### src/rtl/bram_access_arbiter_pkg.sv
// Shared types for the BRAM access arbiter: controller states, requester id
// and the registered read-response tag.
package bram_access_arbiter_pkg;

    typedef enum logic {
        IDLE  = 1'b0,
        CLEAR = 1'b1
    } state_t;

    typedef logic req_id_t;

    // Read request as seen by one requester (address width fixed at the widest supported)
    typedef struct packed {
        logic        valid;
        logic [31:0] addr;
    } rd_req_t;

    typedef struct packed {
        logic        valid;
        logic [31:0] addr;
        logic [31:0] data;
    } wr_req_t;

    // Response qualifier that travels one cycle behind the read grant
    typedef struct packed {
        logic    vld;
        req_id_t tag;
    } rsp_tag_t;

    function automatic req_id_t grant_to_id(input logic [1:0] grant);
        return grant[1];
    endfunction

endpackage

### src/rtl/bram_access_arbiter_if.sv
// Bundle of requester read/write handshakes, clear control and the BRAM port.
interface bram_access_arbiter_if #(
    parameter int DATA_WIDTH    = 16,
    parameter int ADDRESS_WIDTH = 11
);
    logic                     rd_valid_0, rd_valid_1;
    logic [ADDRESS_WIDTH-1:0] rd_addr_0, rd_addr_1;
    logic                     rd_ready_0, rd_ready_1;
    logic                     rsp_valid_0, rsp_valid_1;
    logic [DATA_WIDTH-1:0]    rsp_data;

    logic                     wr_valid_0, wr_valid_1;
    logic [ADDRESS_WIDTH-1:0] wr_addr_0, wr_addr_1;
    logic [DATA_WIDTH-1:0]    wr_data_0, wr_data_1;
    logic                     wr_ready_0, wr_ready_1;

    logic                     clear_start, clear_busy, clear_done;

    logic [ADDRESS_WIDTH-1:0] bram_raddr;
    logic [DATA_WIDTH-1:0]    bram_dout;
    logic                     bram_wen;
    logic [ADDRESS_WIDTH-1:0] bram_waddr;
    logic [DATA_WIDTH-1:0]    bram_din;

    modport slave (
        input  rd_valid_0, rd_valid_1, rd_addr_0, rd_addr_1,
        output rd_ready_0, rd_ready_1, rsp_valid_0, rsp_valid_1, rsp_data,
        input  wr_valid_0, wr_valid_1, wr_addr_0, wr_addr_1, wr_data_0, wr_data_1,
        output wr_ready_0, wr_ready_1,
        input  clear_start,
        output clear_busy, clear_done,
        output bram_raddr, bram_wen, bram_waddr, bram_din,
        input  bram_dout
    );

    modport master (
        output rd_valid_0, rd_valid_1, rd_addr_0, rd_addr_1,
        input  rd_ready_0, rd_ready_1, rsp_valid_0, rsp_valid_1, rsp_data,
        output wr_valid_0, wr_valid_1, wr_addr_0, wr_addr_1, wr_data_0, wr_data_1,
        input  wr_ready_0, wr_ready_1,
        output clear_start,
        input  clear_busy, clear_done,
        input  bram_raddr, bram_wen, bram_waddr, bram_din,
        output bram_dout
    );
endinterface

### src/rtl/bram_access_arbiter_rr_arbiter2.sv
// Two-input round-robin arbiter; priority passes to the other requester
// whenever a grant is issued.
module rr_arbiter2 (
    input  logic       clock,
    input  logic       reset,
    input  logic       enable,
    input  logic [1:0] valid,
    output logic [1:0] grant
);
    logic pri_p0;  // requester currently holding priority

    always_comb begin
        grant = 2'b00;
        if (enable) begin
            if (valid == 2'b11) grant[pri_p0] = 1'b1;
            else                grant = valid;
        end
    end

    always_ff @(posedge clock) begin
        if (reset)       pri_p0 <= 1'b0;
        else if (|grant) pri_p0 <= grant[0];
    end
endmodule

### src/rtl/bram_access_arbiter.sv
// Arbitrates two requesters onto a simple-dual-port BRAM with independent
// read/write round-robin and a sequencer that zeroes the whole array.
module bram_access_arbiter
    import bram_access_arbiter_pkg::*;
#(
    parameter int DATA_WIDTH    = 16,
    parameter int ADDRESS_WIDTH = 11
) (
    input logic                   clock,
    input logic                   reset,
    bram_access_arbiter_if.slave  bus
);
    state_t                   state;
    logic [ADDRESS_WIDTH-1:0] clear_cnt;
    logic                     clear_done_p0;
    rsp_tag_t                 rsp_p0;
    logic [ADDRESS_WIDTH-1:0] raddr_last_p0;

    logic                     idle_active;
    logic [1:0]               rd_grant, wr_grant;
    logic [ADDRESS_WIDTH-1:0] rd_addr_sel, wr_addr_sel;
    logic [DATA_WIDTH-1:0]    wr_data_sel;

    // Reset gates every grant and write so nothing reaches the BRAM on the reset edge
    assign idle_active = (state == IDLE) && !reset;

    rr_arbiter2 u_rd_arb (
        .clock  (clock),
        .reset  (reset),
        .enable (idle_active),
        .valid  ({bus.rd_valid_1, bus.rd_valid_0}),
        .grant  (rd_grant)
    );

    rr_arbiter2 u_wr_arb (
        .clock  (clock),
        .reset  (reset),
        .enable (idle_active),
        .valid  ({bus.wr_valid_1, bus.wr_valid_0}),
        .grant  (wr_grant)
    );

    assign bus.rd_ready_0 = rd_grant[0];
    assign bus.rd_ready_1 = rd_grant[1];
    assign bus.wr_ready_0 = wr_grant[0];
    assign bus.wr_ready_1 = wr_grant[1];

    assign rd_addr_sel = rd_grant[1] ? bus.rd_addr_1 : bus.rd_addr_0;
    assign wr_addr_sel = wr_grant[1] ? bus.wr_addr_1 : bus.wr_addr_0;
    assign wr_data_sel = wr_grant[1] ? bus.wr_data_1 : bus.wr_data_0;

    assign bus.bram_raddr = (|rd_grant) ? rd_addr_sel : raddr_last_p0;

    always_comb begin
        bus.bram_wen   = 1'b0;
        bus.bram_waddr = '0;
        bus.bram_din   = '0;
        if (state == CLEAR && !reset) begin
            bus.bram_wen   = 1'b1;
            bus.bram_waddr = clear_cnt;
        end else if (|wr_grant) begin
            bus.bram_wen   = 1'b1;
            bus.bram_waddr = wr_addr_sel;
            bus.bram_din   = wr_data_sel;
        end
    end

    always_ff @(posedge clock) begin
        if (reset) begin
            state         <= IDLE;
            clear_cnt     <= '0;
            clear_done_p0 <= 1'b0;
        end else begin
            clear_done_p0 <= 1'b0;
            case (state)
                IDLE: if (bus.clear_start) state <= CLEAR;
                CLEAR: begin
                    clear_cnt <= clear_cnt + 1'b1;
                    if (clear_cnt == '1) begin
                        state         <= IDLE;
                        clear_done_p0 <= 1'b1;
                    end
                end
                default: state <= IDLE;
            endcase
        end
    end

    // ---- p0: read grant registered alongside the BRAM's own output register
    always_ff @(posedge clock) begin
        if (reset) begin
            rsp_p0        <= '0;
            raddr_last_p0 <= '0;
        end else begin
            rsp_p0.vld <= |rd_grant;
            rsp_p0.tag <= grant_to_id(rd_grant);
            if (|rd_grant) raddr_last_p0 <= rd_addr_sel;
        end
    end

    assign bus.rsp_valid_0 = rsp_p0.vld && (rsp_p0.tag == 1'b0);
    assign bus.rsp_valid_1 = rsp_p0.vld && (rsp_p0.tag == 1'b1);
    assign bus.rsp_data    = bus.bram_dout;
    assign bus.clear_busy  = (state == CLEAR);
    assign bus.clear_done  = clear_done_p0;
endmodule
### src/flat_wrapper.sv
// flat-port wrapper written by rule: the top's interface ports become plain ports
module bram_access_arbiter_flat import bram_access_arbiter_pkg::*;
#(
    parameter int DATA_WIDTH    = 16,
    parameter int ADDRESS_WIDTH = 11
)
  (clock, reset, bus_rd_valid_0, bus_rd_valid_1, bus_rd_addr_0, bus_rd_addr_1, bus_rd_ready_0, bus_rd_ready_1, bus_rsp_valid_0, bus_rsp_valid_1, bus_rsp_data, bus_wr_valid_0, bus_wr_valid_1, bus_wr_addr_0, bus_wr_addr_1, bus_wr_data_0, bus_wr_data_1, bus_wr_ready_0, bus_wr_ready_1, bus_clear_start, bus_clear_busy, bus_clear_done, bus_bram_raddr, bus_bram_wen, bus_bram_waddr, bus_bram_din, bus_bram_dout);
  bram_access_arbiter_if #(.DATA_WIDTH(DATA_WIDTH), .ADDRESS_WIDTH(ADDRESS_WIDTH)) bus_i ();
  input logic clock;
  input logic reset;
  input wire logic [$bits(bus_i.rd_valid_0)-1:0] bus_rd_valid_0;
  input wire logic [$bits(bus_i.rd_valid_1)-1:0] bus_rd_valid_1;
  input wire logic [$bits(bus_i.rd_addr_0)-1:0] bus_rd_addr_0;
  input wire logic [$bits(bus_i.rd_addr_1)-1:0] bus_rd_addr_1;
  output wire logic [$bits(bus_i.rd_ready_0)-1:0] bus_rd_ready_0;
  output wire logic [$bits(bus_i.rd_ready_1)-1:0] bus_rd_ready_1;
  output wire logic [$bits(bus_i.rsp_valid_0)-1:0] bus_rsp_valid_0;
  output wire logic [$bits(bus_i.rsp_valid_1)-1:0] bus_rsp_valid_1;
  output wire logic [$bits(bus_i.rsp_data)-1:0] bus_rsp_data;
  input wire logic [$bits(bus_i.wr_valid_0)-1:0] bus_wr_valid_0;
  input wire logic [$bits(bus_i.wr_valid_1)-1:0] bus_wr_valid_1;
  input wire logic [$bits(bus_i.wr_addr_0)-1:0] bus_wr_addr_0;
  input wire logic [$bits(bus_i.wr_addr_1)-1:0] bus_wr_addr_1;
  input wire logic [$bits(bus_i.wr_data_0)-1:0] bus_wr_data_0;
  input wire logic [$bits(bus_i.wr_data_1)-1:0] bus_wr_data_1;
  output wire logic [$bits(bus_i.wr_ready_0)-1:0] bus_wr_ready_0;
  output wire logic [$bits(bus_i.wr_ready_1)-1:0] bus_wr_ready_1;
  input wire logic [$bits(bus_i.clear_start)-1:0] bus_clear_start;
  output wire logic [$bits(bus_i.clear_busy)-1:0] bus_clear_busy;
  output wire logic [$bits(bus_i.clear_done)-1:0] bus_clear_done;
  output wire logic [$bits(bus_i.bram_raddr)-1:0] bus_bram_raddr;
  output wire logic [$bits(bus_i.bram_wen)-1:0] bus_bram_wen;
  output wire logic [$bits(bus_i.bram_waddr)-1:0] bus_bram_waddr;
  output wire logic [$bits(bus_i.bram_din)-1:0] bus_bram_din;
  input wire logic [$bits(bus_i.bram_dout)-1:0] bus_bram_dout;
  assign bus_i.rd_valid_0 = bus_rd_valid_0;
  assign bus_i.rd_valid_1 = bus_rd_valid_1;
  assign bus_i.rd_addr_0 = bus_rd_addr_0;
  assign bus_i.rd_addr_1 = bus_rd_addr_1;
  assign bus_rd_ready_0 = bus_i.rd_ready_0;
  assign bus_rd_ready_1 = bus_i.rd_ready_1;
  assign bus_rsp_valid_0 = bus_i.rsp_valid_0;
  assign bus_rsp_valid_1 = bus_i.rsp_valid_1;
  assign bus_rsp_data = bus_i.rsp_data;
  assign bus_i.wr_valid_0 = bus_wr_valid_0;
  assign bus_i.wr_valid_1 = bus_wr_valid_1;
  assign bus_i.wr_addr_0 = bus_wr_addr_0;
  assign bus_i.wr_addr_1 = bus_wr_addr_1;
  assign bus_i.wr_data_0 = bus_wr_data_0;
  assign bus_i.wr_data_1 = bus_wr_data_1;
  assign bus_wr_ready_0 = bus_i.wr_ready_0;
  assign bus_wr_ready_1 = bus_i.wr_ready_1;
  assign bus_i.clear_start = bus_clear_start;
  assign bus_clear_busy = bus_i.clear_busy;
  assign bus_clear_done = bus_i.clear_done;
  assign bus_bram_raddr = bus_i.bram_raddr;
  assign bus_bram_wen = bus_i.bram_wen;
  assign bus_bram_waddr = bus_i.bram_waddr;
  assign bus_bram_din = bus_i.bram_din;
  assign bus_i.bram_dout = bus_bram_dout;
  bram_access_arbiter #(.DATA_WIDTH(DATA_WIDTH), .ADDRESS_WIDTH(ADDRESS_WIDTH)) u_core (.clock(clock), .reset(reset), .bus(bus_i));
endmodule
### config.mk
export PLATFORM = ihp-sg13g2
export DESIGN_NAME = bram_access_arbiter_flat
export DESIGN_NICKNAME = d
export VERILOG_FILES = /design/src/rtl/bram_access_arbiter_pkg.sv /design/src/rtl/bram_access_arbiter_if.sv /design/src/rtl/bram_access_arbiter_rr_arbiter2.sv /design/src/rtl/bram_access_arbiter.sv /design/src/flat_wrapper.sv
export SDC_FILE = /design/constraint.sdc
export NUM_CORES = 1
export LEC_CHECK = 0
export BUFFER_PORTS_ARGS = -buffer_cell sg13g2_buf_2
export CAP_MARGIN = 0
export CORE_ASPECT_RATIO = 1.75
export CORE_MARGIN = 17
export CORE_UTILIZATION = 37
export CTS_BUF_LIST = sg13g2_buf_16
export DETAILED_ROUTE_END_ITERATION = 12
export PLACE_DENSITY = 0.79
export SKIP_LAST_GASP = 1
export SYNTH_ARGS = -nofsm -noshare
export SYNTH_HDL_FRONTEND = slang
export SYNTH_SLANG_ARGS = --single-unit
### constraint.sdc
create_clock -name clock -period 1.23 [get_ports clock]
set_clock_uncertainty 0.05 [all_clocks]
set_input_delay 0.246 -clock clock [delete_from_list [all_inputs] [get_ports clock]]
set_output_delay 0.246 -clock clock [all_outputs]
set_load 0.05 [all_outputs]
==> run summary, run 1 <==
The run finished, with violations left. The checks that failed: setup timing. For the highest attainable clock frequency, the log shows 707 MHz. Timing analysis after detailed placement gives a worst setup slack of -0.165 ns.

In the final routing, the length of wire on Metal2 measures 6.09 mm. The number of antenna diodes in the final layout is 0. The logs give 2410 for the number of global-route vias before repair and 1.12 ns for the worst path arrival time. Detailed routing placed a total of 5.11 mm of wire on Metal3.

The clock reaches the later pin of the worst-skew pair after 0.14 ns. CTS placed an instance of buf_16 at the clock tree root. In this run, the number of DRC markers left after iteration 0 of detailed routing was 139. The die is 162 um tall. The cell area after technology mapping was 0.00345 mm2; the transition time at the pin with the least slew margin was 0.196 ns.

For this configuration, the core starts out at a cell density of 38.1%. The clock period minus worst slack came out at 1.41 ns. The last weighted congestion value of the routability-driven placer was 0.586; the number of clock sinks was 28.

Counting the fill cells in the layout gives 415. The largest total area in the synthesized netlist belongs to dfrbpq_1. The HPWL after detailed placement was 8.45 mm; the post-route antenna net violation count was 0. The number of endpoints with negative hold slack in the final report is 0.

The routed wirelength normalized by instance count is 26.9 um, and the worst slew margin relative to its limit is 92.2%. The final critical-path setup slack was -0.185 ns; the post-route cell area was 0.00607 mm2. The total wire length after detailed routing was 11.9 mm; the maximum fanout count along the critical path was 8.

For the global-route track usage on Metal4, the log shows 0.807%. The number of levels in the clock H-tree is 2, and the x dimension of the die is 107 um. In this run the most used layer during global routing was Metal2.

The synthesized design contains 28 register bits. The cell row count is 33. The portion of the clock cycle consumed by the worst path in the final layout is 115%, and the Metal2 track demand over resource in global routing is 21.8%. The count of port buffers added during placement is 129, and the routed via count divided by cell count is 5.51. The routed layout has 2442 vias. The routed design uses 730 um of Metal4 wire.

The post-route netlist has 46.3% of its cells at a drive strength greater than 1. The synthesis-to-finish area growth works out to 76.0%. TritonCTS built the clock tree. Mean cell area of the mapped netlist: 13.5 um2. The setup path with the least slack is of type flip-flop to output port. The final layout net count was 541; the area used by sequential logic in the layout was 0.00137 mm2. In the routed design, unresolved DRC markers number 0. The cell area power density came out at 491 mW/mm2. For the wire length of the first global-routing pass, the log shows 16.5 mm. The sequential share of the synthesized area came out at 39.8%. Setup violations remaining at the end of the flow were counted as 43.

The area share of the leading cell type in the synthesized netlist works out to 39.8%. By area the synthesized netlist is led by dfrbpq_1 40%, a22oi_1 8.5%, buf_1 6.5%. STA puts the critical path data required time at 0.93 ns. The longest clock path from root to sink contains 2 buffers. Across every metal layer, demand over resource in global routing totals 8.73%.

The overall die area was 0.0173 mm2; the number of instances in the synthesized netlist was 255. Clock-pin slew was measured on the worst setup and hold paths at 0.02 ns. For this design the top-level I/O count stands at 162. In the final layout, the multi-input gates occupy 0.00165 mm2. Global routing finished with a remaining overflow of 0.

Counting the buffers created by CTS gives 5. The total count of max-transition violations in the final report was 0. Global routing consumed, on the Metal3 layer, 13.2% of the routing resources. The worst setup path is captured at an output port. Setup repair after global routing could not meet its margin everywhere. The tools report the number of synthesis warnings as 1.

STA classifies the critical path startpoint as a flip-flop. The maximum resistive drop on vdd is 8.37 mV. For the number of well-tap cells placed, the log shows 0. The number of antenna violations at the first check in global routing was 0; the number of max-fanout violations in the final report was 0. After synthesis, the netlist uses 28 different library cells. The analysis attributes to cell leakage a power of 257 nW. Max-cap violations in this run came to 0.

Once placement finished, the instance area stood at 0.00495 mm2. Once layout is complete, the utilization of the core stands at 67.1%. Entering global routing, the biggest net connects 9 pins. The path class of the tightest hold or removal check is input pin to flip-flop. The total area inside the core boundary comes to 0.00904 mm2. Before antenna repair, the detailed router went through 4 iterations.
path summary, 6_finish.rpt:
path                                   to  slack [ns]                   from  cells after the start
hold reg to reg       u_core.clear_cnt[8]        0.29    u_core.clear_cnt[8]                      2
setup reg to reg  u_core.raddr_last_p0[8]       -0.14  u_core.bus.clear_busy                      9
hold / removal      u_core.bus.clear_busy        0.26        bus_clear_start                      3
setup / recovery        bus_bram_raddr[8]       -0.18  u_core.bus.clear_busy                      6
cell usage in the layout, fill, tap and decap left out, types with 4 or more instances in the layout:
master    count
buf_2        99
buf_8        43
buf_1        36
tiehi        28
a22oi_1      27
dfrbpq_1     27
nand2_2      21
inv_1        18
inv_2        17
nor2_1       16
nor2b_1      14
nor3_1       14
buf_4        12
nor4_1       11
a221oi_1     11
xor2_1        7
buf_16        6
nand2_1       5
nand4_1       5
xnor2_1       4
nand3_1       4
cells by family (layout without fill, tap and decap cells):
kind of cell    Yosys count  after routing  share of synthesized area [%]
compound gates           40             40                           13.8
xor+xnor                 11             11                           4.63
buf+inv                  70            231                           14.6
flops                    28             28                           39.8
other cells               1             28                          0.210
simple gates            105            105                           27.0
critical path, stage by stage (launching register included):
cell	delay [ns]
dfrbpq_2	0.19
nor2_2	0.10
nand3b_1	0.16
buf_4	0.13
a221oi_1	0.19
buf_2	0.14
buf_8	0.09
report_power, final:
| part | switching [mW] | internal, mW | total, mW |
|---|---|---|---|
| Clock | 0.259 | 0.600 | 0.859 |
| Combinational | 0.426 | 0.391 | 0.817 |
| Sequential | 0.0150 | 1.29 | 1.31 |
| Total | 0.700 | 2.28 | 2.98 |
metrics by stage:
| stage | TNS, ns | std cells | power, mW | hold slack, ns |
|---|---|---|---|---|
| floorplan | -6.16 | 282 | 1.76 | 0.249 |
| global placement | -3.75 | 417 | 1.92 | 0.271 |
| detailed placement | -4.82 | 417 | 1.93 | 0.282 |
| CTS | -4.45 | 437 | 2.93 | 0.247 |
| global route | -8.36 | 443 | 3.08 | 0.266 |
| finish | -5.01 | 443 | 2.98 | 0.256 |
layer usage:
layer | share of wire [%] | vias to the layer above
Metal1 | - | 1223
Metal2 | 51 | 1109
Metal3 | 43 | 110
Metal4 | 6.1 | 0
Metal5 | 0 | -
what timing repair did:
item                       in CTS  in global routing
hold buffers                    0                  0
setup buffers                  12                 10
setup endpoints to repair      43                 47
pin swaps                      40                 34
gates resized for setup        84                 29
cells in the mapped netlist, drive strengths merged:
| master | count |
|---|---|
| or3 | 1 |
| xor2 | 7 |
| nand2b | 2 |
| a21o | 1 |
| nor2b | 15 |
| nand3b | 1 |
| inv | 32 |
| a21oi | 1 |
| tiehi | 1 |
| xnor2 | 4 |
| or2 | 2 |
| dfrbpq | 28 |
| buf | 38 |
| and2 | 3 |
| and3 | 2 |
| nand4 | 5 |
| a221oi | 11 |
| nand3 | 4 |
| and4 | 2 |
| nor2 | 17 |
| nor4 | 11 |
| a22oi | 27 |
| nand2 | 26 |
| nor3 | 14 |
state kept, by name (all words and copies together), names as in the netlist:
register	flops
u_core.clear_cnt	11
u_core.u_wr_arb.pri_p0	1
u_core.rsp_p0	2
u_core.bus.clear_busy	1
u_core.raddr_last_p0	11
u_core.bus.clear_done	1
u_core.u_rd_arb.pri_p0	1
area by class of cell:
cell class | instances | share of cell area [%]
tie cells | 28 | 3.35
inverters | 32 | 3.38
flip-flops and latches | 28 | 22.6
clock buffers | 5 | 3.74
repair buffers | 191 | 39.4
multi-input cells | 156 | 27.2
clock inverters | 3 | 0.269
Power figures use the tool's default switching activity.
==> run 2, diff against run 1 <==
--- a/config.mk
+++ b/config.mk
@@ -5,6 +5,7 @@
 export SDC_FILE = /design/constraint.sdc
 export NUM_CORES = 1
 export LEC_CHECK = 0
+export ABC_AREA = 1
 export BUFFER_PORTS_ARGS = -buffer_cell sg13g2_buf_2
 export CAP_MARGIN = 0
 export CORE_ASPECT_RATIO = 1.75
@@ -12,8 +13,10 @@
 export CORE_UTILIZATION = 37
 export CTS_BUF_LIST = sg13g2_buf_16
 export DETAILED_ROUTE_END_ITERATION = 12
-export PLACE_DENSITY = 0.79
+export MAX_ROUTING_LAYER = Metal4
+export PLACE_DENSITY = 0.78
 export SKIP_LAST_GASP = 1
+export SLEW_MARGIN = 20
 export SYNTH_ARGS = -nofsm -noshare
 export SYNTH_HDL_FRONTEND = slang
 export SYNTH_SLANG_ARGS = --single-unit
==> run 2 against run 1 <==
Net effect: the run still ends with setup timing unresolved; clock power is 1% higher; cell area up 21%; sequential share of layout area decreased by 3.9 points; via count grew 22%; maximum frequency fell by 4.8%; synthesized cell count rose by 18%; die area rose by 3.7%; cell count up 21%; sequential cell count is the same; register-to-register slack got worse by 0.06 ns; worst setup slack worse by 0.071 ns; first-iteration DRC count is 59% higher; highest routed layer unchanged.
==> run summary, run 2 <==
The logs give 5 for the number of CTS-inserted buffers and 0.14 ns for the clock latency reported for the late side of the worst-skew pair. The logs give -0.256 ns for the final critical-path setup slack and 47 for the setup violation total in the final timing report. For the worst flop-to-flop path, the logic depth is 14. Dividing the synthesized area by the synthesized cell count gives 12.1 um2. Summed over all layers, the routed wires come to 14.7 mm. Dividing the detail-routed wire length by the instance count gives 27.5 um. Of the post-synthesis cell area, the dominant cell type holds 37.9%. The detailed router put a total of 7.88 mm of wire on Metal2.

After clock tree synthesis, the clock-pin slew on the worst setup and hold paths is 0.02 ns. The worst path required time is 0.93 ns. The setup path with the least slack is of type flip-flop to output port. Start point of the worst hold path: u_core.raddr_last_p0[10]. The number of max-fanout violations in the final report was 0; the cell area after technology mapping was 0.00362 mm2.

Type of destination of the critical path: an output port. The total DRC errors in the routed layout is 0. Counting every instance in the synthesized netlist gives 300. STA classifies the critical path startpoint as a flip-flop. Summed over all cells, the static leakage comes to 237 nW. For this floorplan the total number of well-tap instances is 0. The worst path uses 121% of the clock period.

At the worst endpoint, the arrival time is 1.19 ns. Power spread over the standard cell area amounts to 465 mW/mm2. The logs give 0.00215 mm2 for the area of the multi-input gates and 19.1 mm for the wire length of the first global-routing pass. The antenna diode count is 0, and the total of flip-flops plus latches after synthesis is 28. The run gives 0.00137 mm2 as the area used by sequential logic in the layout. Setup repair after global routing could not meet its margin everywhere.

The die covers 0.0179 mm2. The sequential share of the synthesized area was 37.9%. The dominant register cell in the synthesized netlist was dfrbpq_1. The commonest cells after synthesis are 57 x a21oi_1, 48 x nand2_1, 29 x inv_1.

The run gives 0 as the number of endpoints with negative hold slack in the final report. The total count of max-transition violations in the final report was 0; the number of antenna violations at the first check in global routing was 0. The synthesis-to-finish area growth came out at 103%. Derived from the worst setup path, the maximum achievable clock frequency is 673 MHz. The biggest area contributor in the post-synthesis netlist is dfrbpq_1. Using the TritonRoute via totals, the vias-per-cell ratio works out to 5.57. Along the worst path, the maximum fanout reaches 8. The maximum resistive drop on vdd is 2.98 mV, and the top-level port count is 162.

Capture endpoint of the worst hold path: u_core.raddr_last_p0[10]. The detail route stage leaves a number of antenna-violating nets equal to 0. The Metal4 wirelength from detailed routing is 1.42 mm. TritonCTS built the clock tree. In the final layout, the share of cells above drive strength 1 is 47.9%.

Entering global routing, the biggest net connects 9 pins. The tools report the number of hold-repair buffers added at the cts stage as 0. Headroom to the max-slew limit came out at 90.6%. The worst register-to-register path ends at u_core.raddr_last_p0[2]. In this run the core area contains 34 standard-cell rows. In the final layout, the registers with the most flip-flops are u_core.clear_cnt (11), u_core.raddr_last_p0 (11), u_core.rsp_p0 (2). The flow ran to the end, but the final reports show violations. Top layer used by detailed routing: Metal4. After floorplanning, the core was sized to cover 0.00956 mm2. Synthesis instantiated 22 different standard cells from the library. The library cell used most frequently in the layout, excluding fill and tap cells, is buf_2. Counting tap cells, the placed design contains a total of 486 instances. In this run the register-to-register setup slack is -0.20 ns.

For the remaining global-route overflow, the log shows 0. The design draws 3.42 mW. For the pin with the worst max-slew slack, the measured transition is 0.236 ns. Global routing used 13.9% of the available tracks. The number of levels in the clock H-tree was 2. Fill cell instance count of the final layout: 368. Measured along the y axis, the die boundary spans 165 um.

Counting I/O delays and the setup requirement, the final critical path takes 1.49 ns. The count of cells in the finished layout, fillers not included, comes to 536. The clock passes through at most 2 buffers.

The fraction of the core area covered by cells at the end of the flow is 76.9%. In this run the clock root is driven by a buf_16. The checks that failed: setup timing. In the post-synthesis netlist, the biggest area contributors are dfrbpq_1 38%, a21oi_1 14%, nand2_1 9.6%. Buffers placed on the I/O ports in this run total 129. Timing analysis after detailed placement gives a worst setup slack of -0.172 ns. The most common cell in the synthesized netlist is a21oi_1.

The run gives 0.816 as the last weighted congestion value of the routability-driven placer. For the vias after detailed routing, the log shows 2988. The number of global-route vias before repair is 2644, and the final layout net count is 634.

The first routing iteration left 221 violations. Before antenna repair, the detailed router went through 4 iterations. The worst register-to-register path begins at u_core.bus.clear_busy. Max-cap violations in this run came to 0. HPWL after detailed placement: 9.17 mm.

The class of the worst hold path was flip-flop to flip-flop. In the detailed route, the total length drawn on Metal3 is 5.43 mm. Leaving out fill and tap cells, the most frequent cells in the layout are 95 x buf_2, 62 x buf_1, 47 x buf_8.

In this run the worst setup path begins at u_core.bus.clear_busy. The tree built by TritonCTS fans out to 28 sinks. The number of stages on the worst hold path was 2; the x dimension of the die was 109 um. The logs give 1 for the number of synthesis warnings and 37.9% for the initial cell density of the core.
[run 2: worst max path at each step]
stage	end	slack, ns
global route	bus_bram_waddr[6]	-0.35
floorplan	bus_bram_waddr[3]	-0.17
finish	bus_bram_waddr[0]	-0.26
global placement	bus_bram_raddr[8]	-0.14
CTS	bus_bram_din[6]	-0.15
detailed placement	bus_bram_raddr[4]	-0.17
[run 2: cell type report]
class,instances,share of cell area (%)
Multi-Input combinational cell,207,29.2
Sequential cell,28,18.7
Timing Repair Buffer,233,43.3
Tie cell,28,2.77
Clock buffer,5,3.09
Inverter,32,2.72
Clock inverter,3,0.222
[run 2: where the power goes]
| group | switching (mW) | internal, mW | total [mW] |
|---|---|---|---|
| combinational | 0.638 | 0.597 | 1.24 |
| sequential | 0.0175 | 1.30 | 1.31 |
| clock | 0.270 | 0.600 | 0.870 |
| total | 0.925 | 2.49 | 3.42 |
[run 2: critical path, stage by stage, from the launching register on]
cell and delay (ns):
dfrbpq_2 0.19, inv_4 0.03, nand2_2 0.08, nor2_2 0.08, nand2_2 0.12, inv_8 0.09, buf_16 0.10, a21oi_2 0.04
o21ai_1 0.14, buf_4 0.17
[run 2: repair_timing]
| item | 4_1_cts | 5_1_grt |
|---|---|---|
| setup endpoints to repair | 40 | 48 |
| pin swaps | 10 | 22 |
| setup buffers | 25 | 22 |
| resized for setup | 96 | 67 |
[run 2: cell families (layout without fill, tap and decap cells)]
family | count (synthesis) | after routing | share of synthesized area, %
buffers and inverters | 64 | 273 | 12.0
AOI/OAI and AO/OA | 71 | 71 | 17.8
other | 1 | 28 | 0.200
and+or+nand+nor | 136 | 136 | 32.2
DFF | 28 | 28 | 37.9
[run 2: metrics by stage]
stage               setup TNS [ns]  hold WS [ns]  area [um2]
finish                       -8.20         0.256        7350
global placement             -4.19         0.250        5580
detailed placement           -5.28         0.255        5580
global route                -12.13         0.279        7350
CTS                          -4.74         0.256        6650
floorplan                    -2.71         0.233        4000
[run 2: layer usage]
layer | vias to the layer above | track usage (%)
Metal5 | - | -
Metal4 | 0 | 0.364
Metal2 | 1389 | 30.1
Metal1 | 1429 | -
Metal3 | 170 | 12.0
==> run 3, diff against run 2 <==
--- a/config.mk
+++ b/config.mk
@@ -14,7 +14,7 @@
 export CTS_BUF_LIST = sg13g2_buf_16
 export DETAILED_ROUTE_END_ITERATION = 12
 export MAX_ROUTING_LAYER = Metal4
-export PLACE_DENSITY = 0.78
+export PLACE_DENSITY = 0.68
 export SKIP_LAST_GASP = 1
 export SLEW_MARGIN = 20
 export SYNTH_ARGS = -nofsm -noshare
==> run 3 against run 2 <==
Net effect: the run still ends with setup timing unresolved; combinational power decreased by 12%; clock-buffer cell count unchanged; first-iteration DRC count is 16% lower; worst setup slack improved by 0.087 ns; via count decreased by 14%.
==> run summary, run 3 (synthesis results as in run 2) <==
Measured along the x axis, the die boundary spans 109 um. For the number of max-fanout violations in the final report, the log shows 0. The routed via count divided by cell count is 5.05. Setup repair after global routing could not meet its margin everywhere. The tools report the post-route cell area as 0.00665 mm2. On the final layout, the worst hold slack is 0.257 ns. The internal power summed over all cells came out at 2.41 mW. The library cell used most frequently in the layout, excluding fill and tap cells, is buf_2. Once the floorplan was initialized, standard cells occupied 37.9% of the core. The maximum number of pins on one net before global-route repair was 9. Number of global-route vias before repair: 2651. The run gives 0 as the number of endpoints with negative hold slack in the final report. After clock tree synthesis, the clock-pin slew on the worst setup and hold paths is 0.02 ns.

Once placement completed, the tool counted placed cells totaling 483. The cell area power density was 491 mW/mm2; the routed wirelength normalized by instance count was 23.5 um. The first detailed-routing pass took 4 iterations. The logs give 8.93 mm for the HPWL after detailed placement and 26.4% for the relative contribution of the clock network to total power.

The clock passes through at most 2 buffers. For the final critical-path setup slack, the log shows -0.169 ns. The analysis attributes to cell leakage a power of 249 nW. TritonCTS built the clock tree.

The tools report the number of levels in the clock H-tree as 2. In this run switching power makes up 26.2% of total power. The maximum fanout count along the critical path works out to 8. 0 antenna diodes ended up in the layout. Summing all placed instances gives a cell area of 0.00548 mm2. The final reports fail on setup timing. The top-level port count is 162, and the worst path required time is 0.93 ns. From synthesis to final layout, the design area changed by 83.7%. The switching power was 857 uW. For the total count of max-transition violations in the final report, the log shows 0. During tapcell insertion the tool placed 0 well taps. The detail route stage leaves a number of antenna-violating nets equal to 0.

Height of the die: 165 um. The remaining global-route overflow is 0, and the number of CTS-inserted buffers is 5. The clock reaches the later pin of the worst-skew pair after 0.14 ns. Global routing consumed, over all layers together, 13.2% of the routing resources. The run finished, with violations left. The total wire length after detailed routing is 12.0 mm.

The share of total power dissipated in combinational logic is 33.4%. The critical path startpoint category was an input pin. The total core area came out at 0.00956 mm2. The min-delay analysis places its worst path in the category flip-flop to flip-flop.

In the final design database the tool counted 608 nets. The tools report the worst path arrival time as 1.10 ns. The first global-routing pass estimated 18.4 mm of wire. VDD sags by at most 16.4 mV.

Per report_power, the sequential group accounts for 40.2% of the total. The worst slew margin relative to its limit is 90.4%. The largest registers in the layout are u_core.clear_cnt (11), u_core.raddr_last_p0 (11), u_core.rsp_p0 (2). The worst setup path is of the input pin to output port kind. Input and output buffers added on the ports amount to 129. The worst setup path is captured at an output port. Based on the critical path, the design can be clocked at up to 715 MHz.

The transition time at the pin with the least slew margin was 0.240 ns; the portion of the clock cycle consumed by the worst path in the final layout was 114%. The tree is rooted in a buf_16. The overall die area was 0.0179 mm2; the share of layout cells above drive strength 1 was 43.9%. For the number of antenna violations at the first check in global routing, the log shows 0. The clock period minus worst slack works out to 1.40 ns. The library cells used most frequently in the layout, excluding fill and tap cells, are 96 x buf_2, 49 x buf_1, 41 x buf_8. The final standard cell count with taps included and fillers excluded is 510, and the cell row count is 34. The DRC violation total after the first TritonRoute iteration is 186.

The vias after detailed routing is 2577, and the setup violation total in the final timing report is 40. For this design, the sink count on the clock tree is 28. The run gives 0 as the max-cap violation count.

The total DRC errors in the routed layout was 0; the last weighted congestion value of the routability-driven placer was 0.794.
## run 3: cell types whose count changed in the layout (fill, tap and decap cells not counted)
| cell | change |
|---|---|
| buf_1 | -13 |
| a21oi_1 | +19 |
| buf_8 | -6 |
| buf_16 | -8 |
| a21oi_2 | -19 |
| buf_2 | +1 |
| nor2_1 | +1 |
| nor2_2 | -1 |
## run 3: worst max-delay path, cell delays in order
cell	delay [ns]
buf_2	0.07
inv_4	0.03
nand2_2	0.09
nor2_2	0.07
nand2_2	0.11
inv_8	0.07
buf_8	0.09
buf_16	0.07
a21oi_1	0.04
a21oi_2	0.10
buf_8	0.11
## run 3: per-stage QoR
stage / power [mW] / setup slack [ns] / setup TNS [ns] / util (%)
global placement: 2.13 / -0.130 / -4.23 / 57.3
detailed placement: 2.14 / -0.261 / -5.82 / 57.3
finish: 3.27 / -0.169 / -4.94 / 69.6
floorplan: 1.87 / -0.169 / -2.71 / -
global route: 3.39 / -0.250 / -8.46 / 69.6
CTS: 3.25 / -0.153 / -5.33 / 69.2
## run 3: power groups by stage
stage	sequential, mW	combinational, mW	clock, mW
after floorplan	1.32	0.550	0
after CTS	1.31	1.06	0.883
final	1.31	1.09	0.864
after global routing	1.32	1.16	0.917
after detailed placement	1.32	0.819	0
after global placement	1.32	0.808	0
## run 3: timing repair
item,4_1_cts,5_1_grt
pin swaps,15,12
hold buffers,0,0
gates resized for setup,101,18
endpoints found under the setup margin,40,50
setup buffers,33,2
## run 3: worst paths after layout
kind / start / end / slack (ns) / cells past startpoint
worst max-delay path: reset / bus_bram_din[2] / -0.17 / 11
worst min register to register: u_core.raddr_last_p0[2] / u_core.raddr_last_p0[2] / 0.26 / 2
worst max register to register: u_core.bus.clear_busy / u_core.bus.clear_busy / -0.11 / 15
worst min-delay path: u_core.raddr_last_p0[2] / u_core.raddr_last_p0[2] / 0.26 / 2
## run 3: area by class of cell
class | instances | area, um2
fillers | 471 | 2910
tie cells | 28 | 203
multi-input cells | 207 | 2040
inverters | 32 | 200
flip-flops and latches | 28 | 1370
clock buffers | 5 | 227
clock inverters | 3 | 16.3
repair buffers | 207 | 2590
## run 3: routing by layer
metal	vias to the layer above	GRT usage, %	wire length (um)
Metal2	1130	27.1	6510
Metal1	1372	-	-
Metal3	75	12.8	4890
Metal5	-	-	0
Metal4	0	0	562
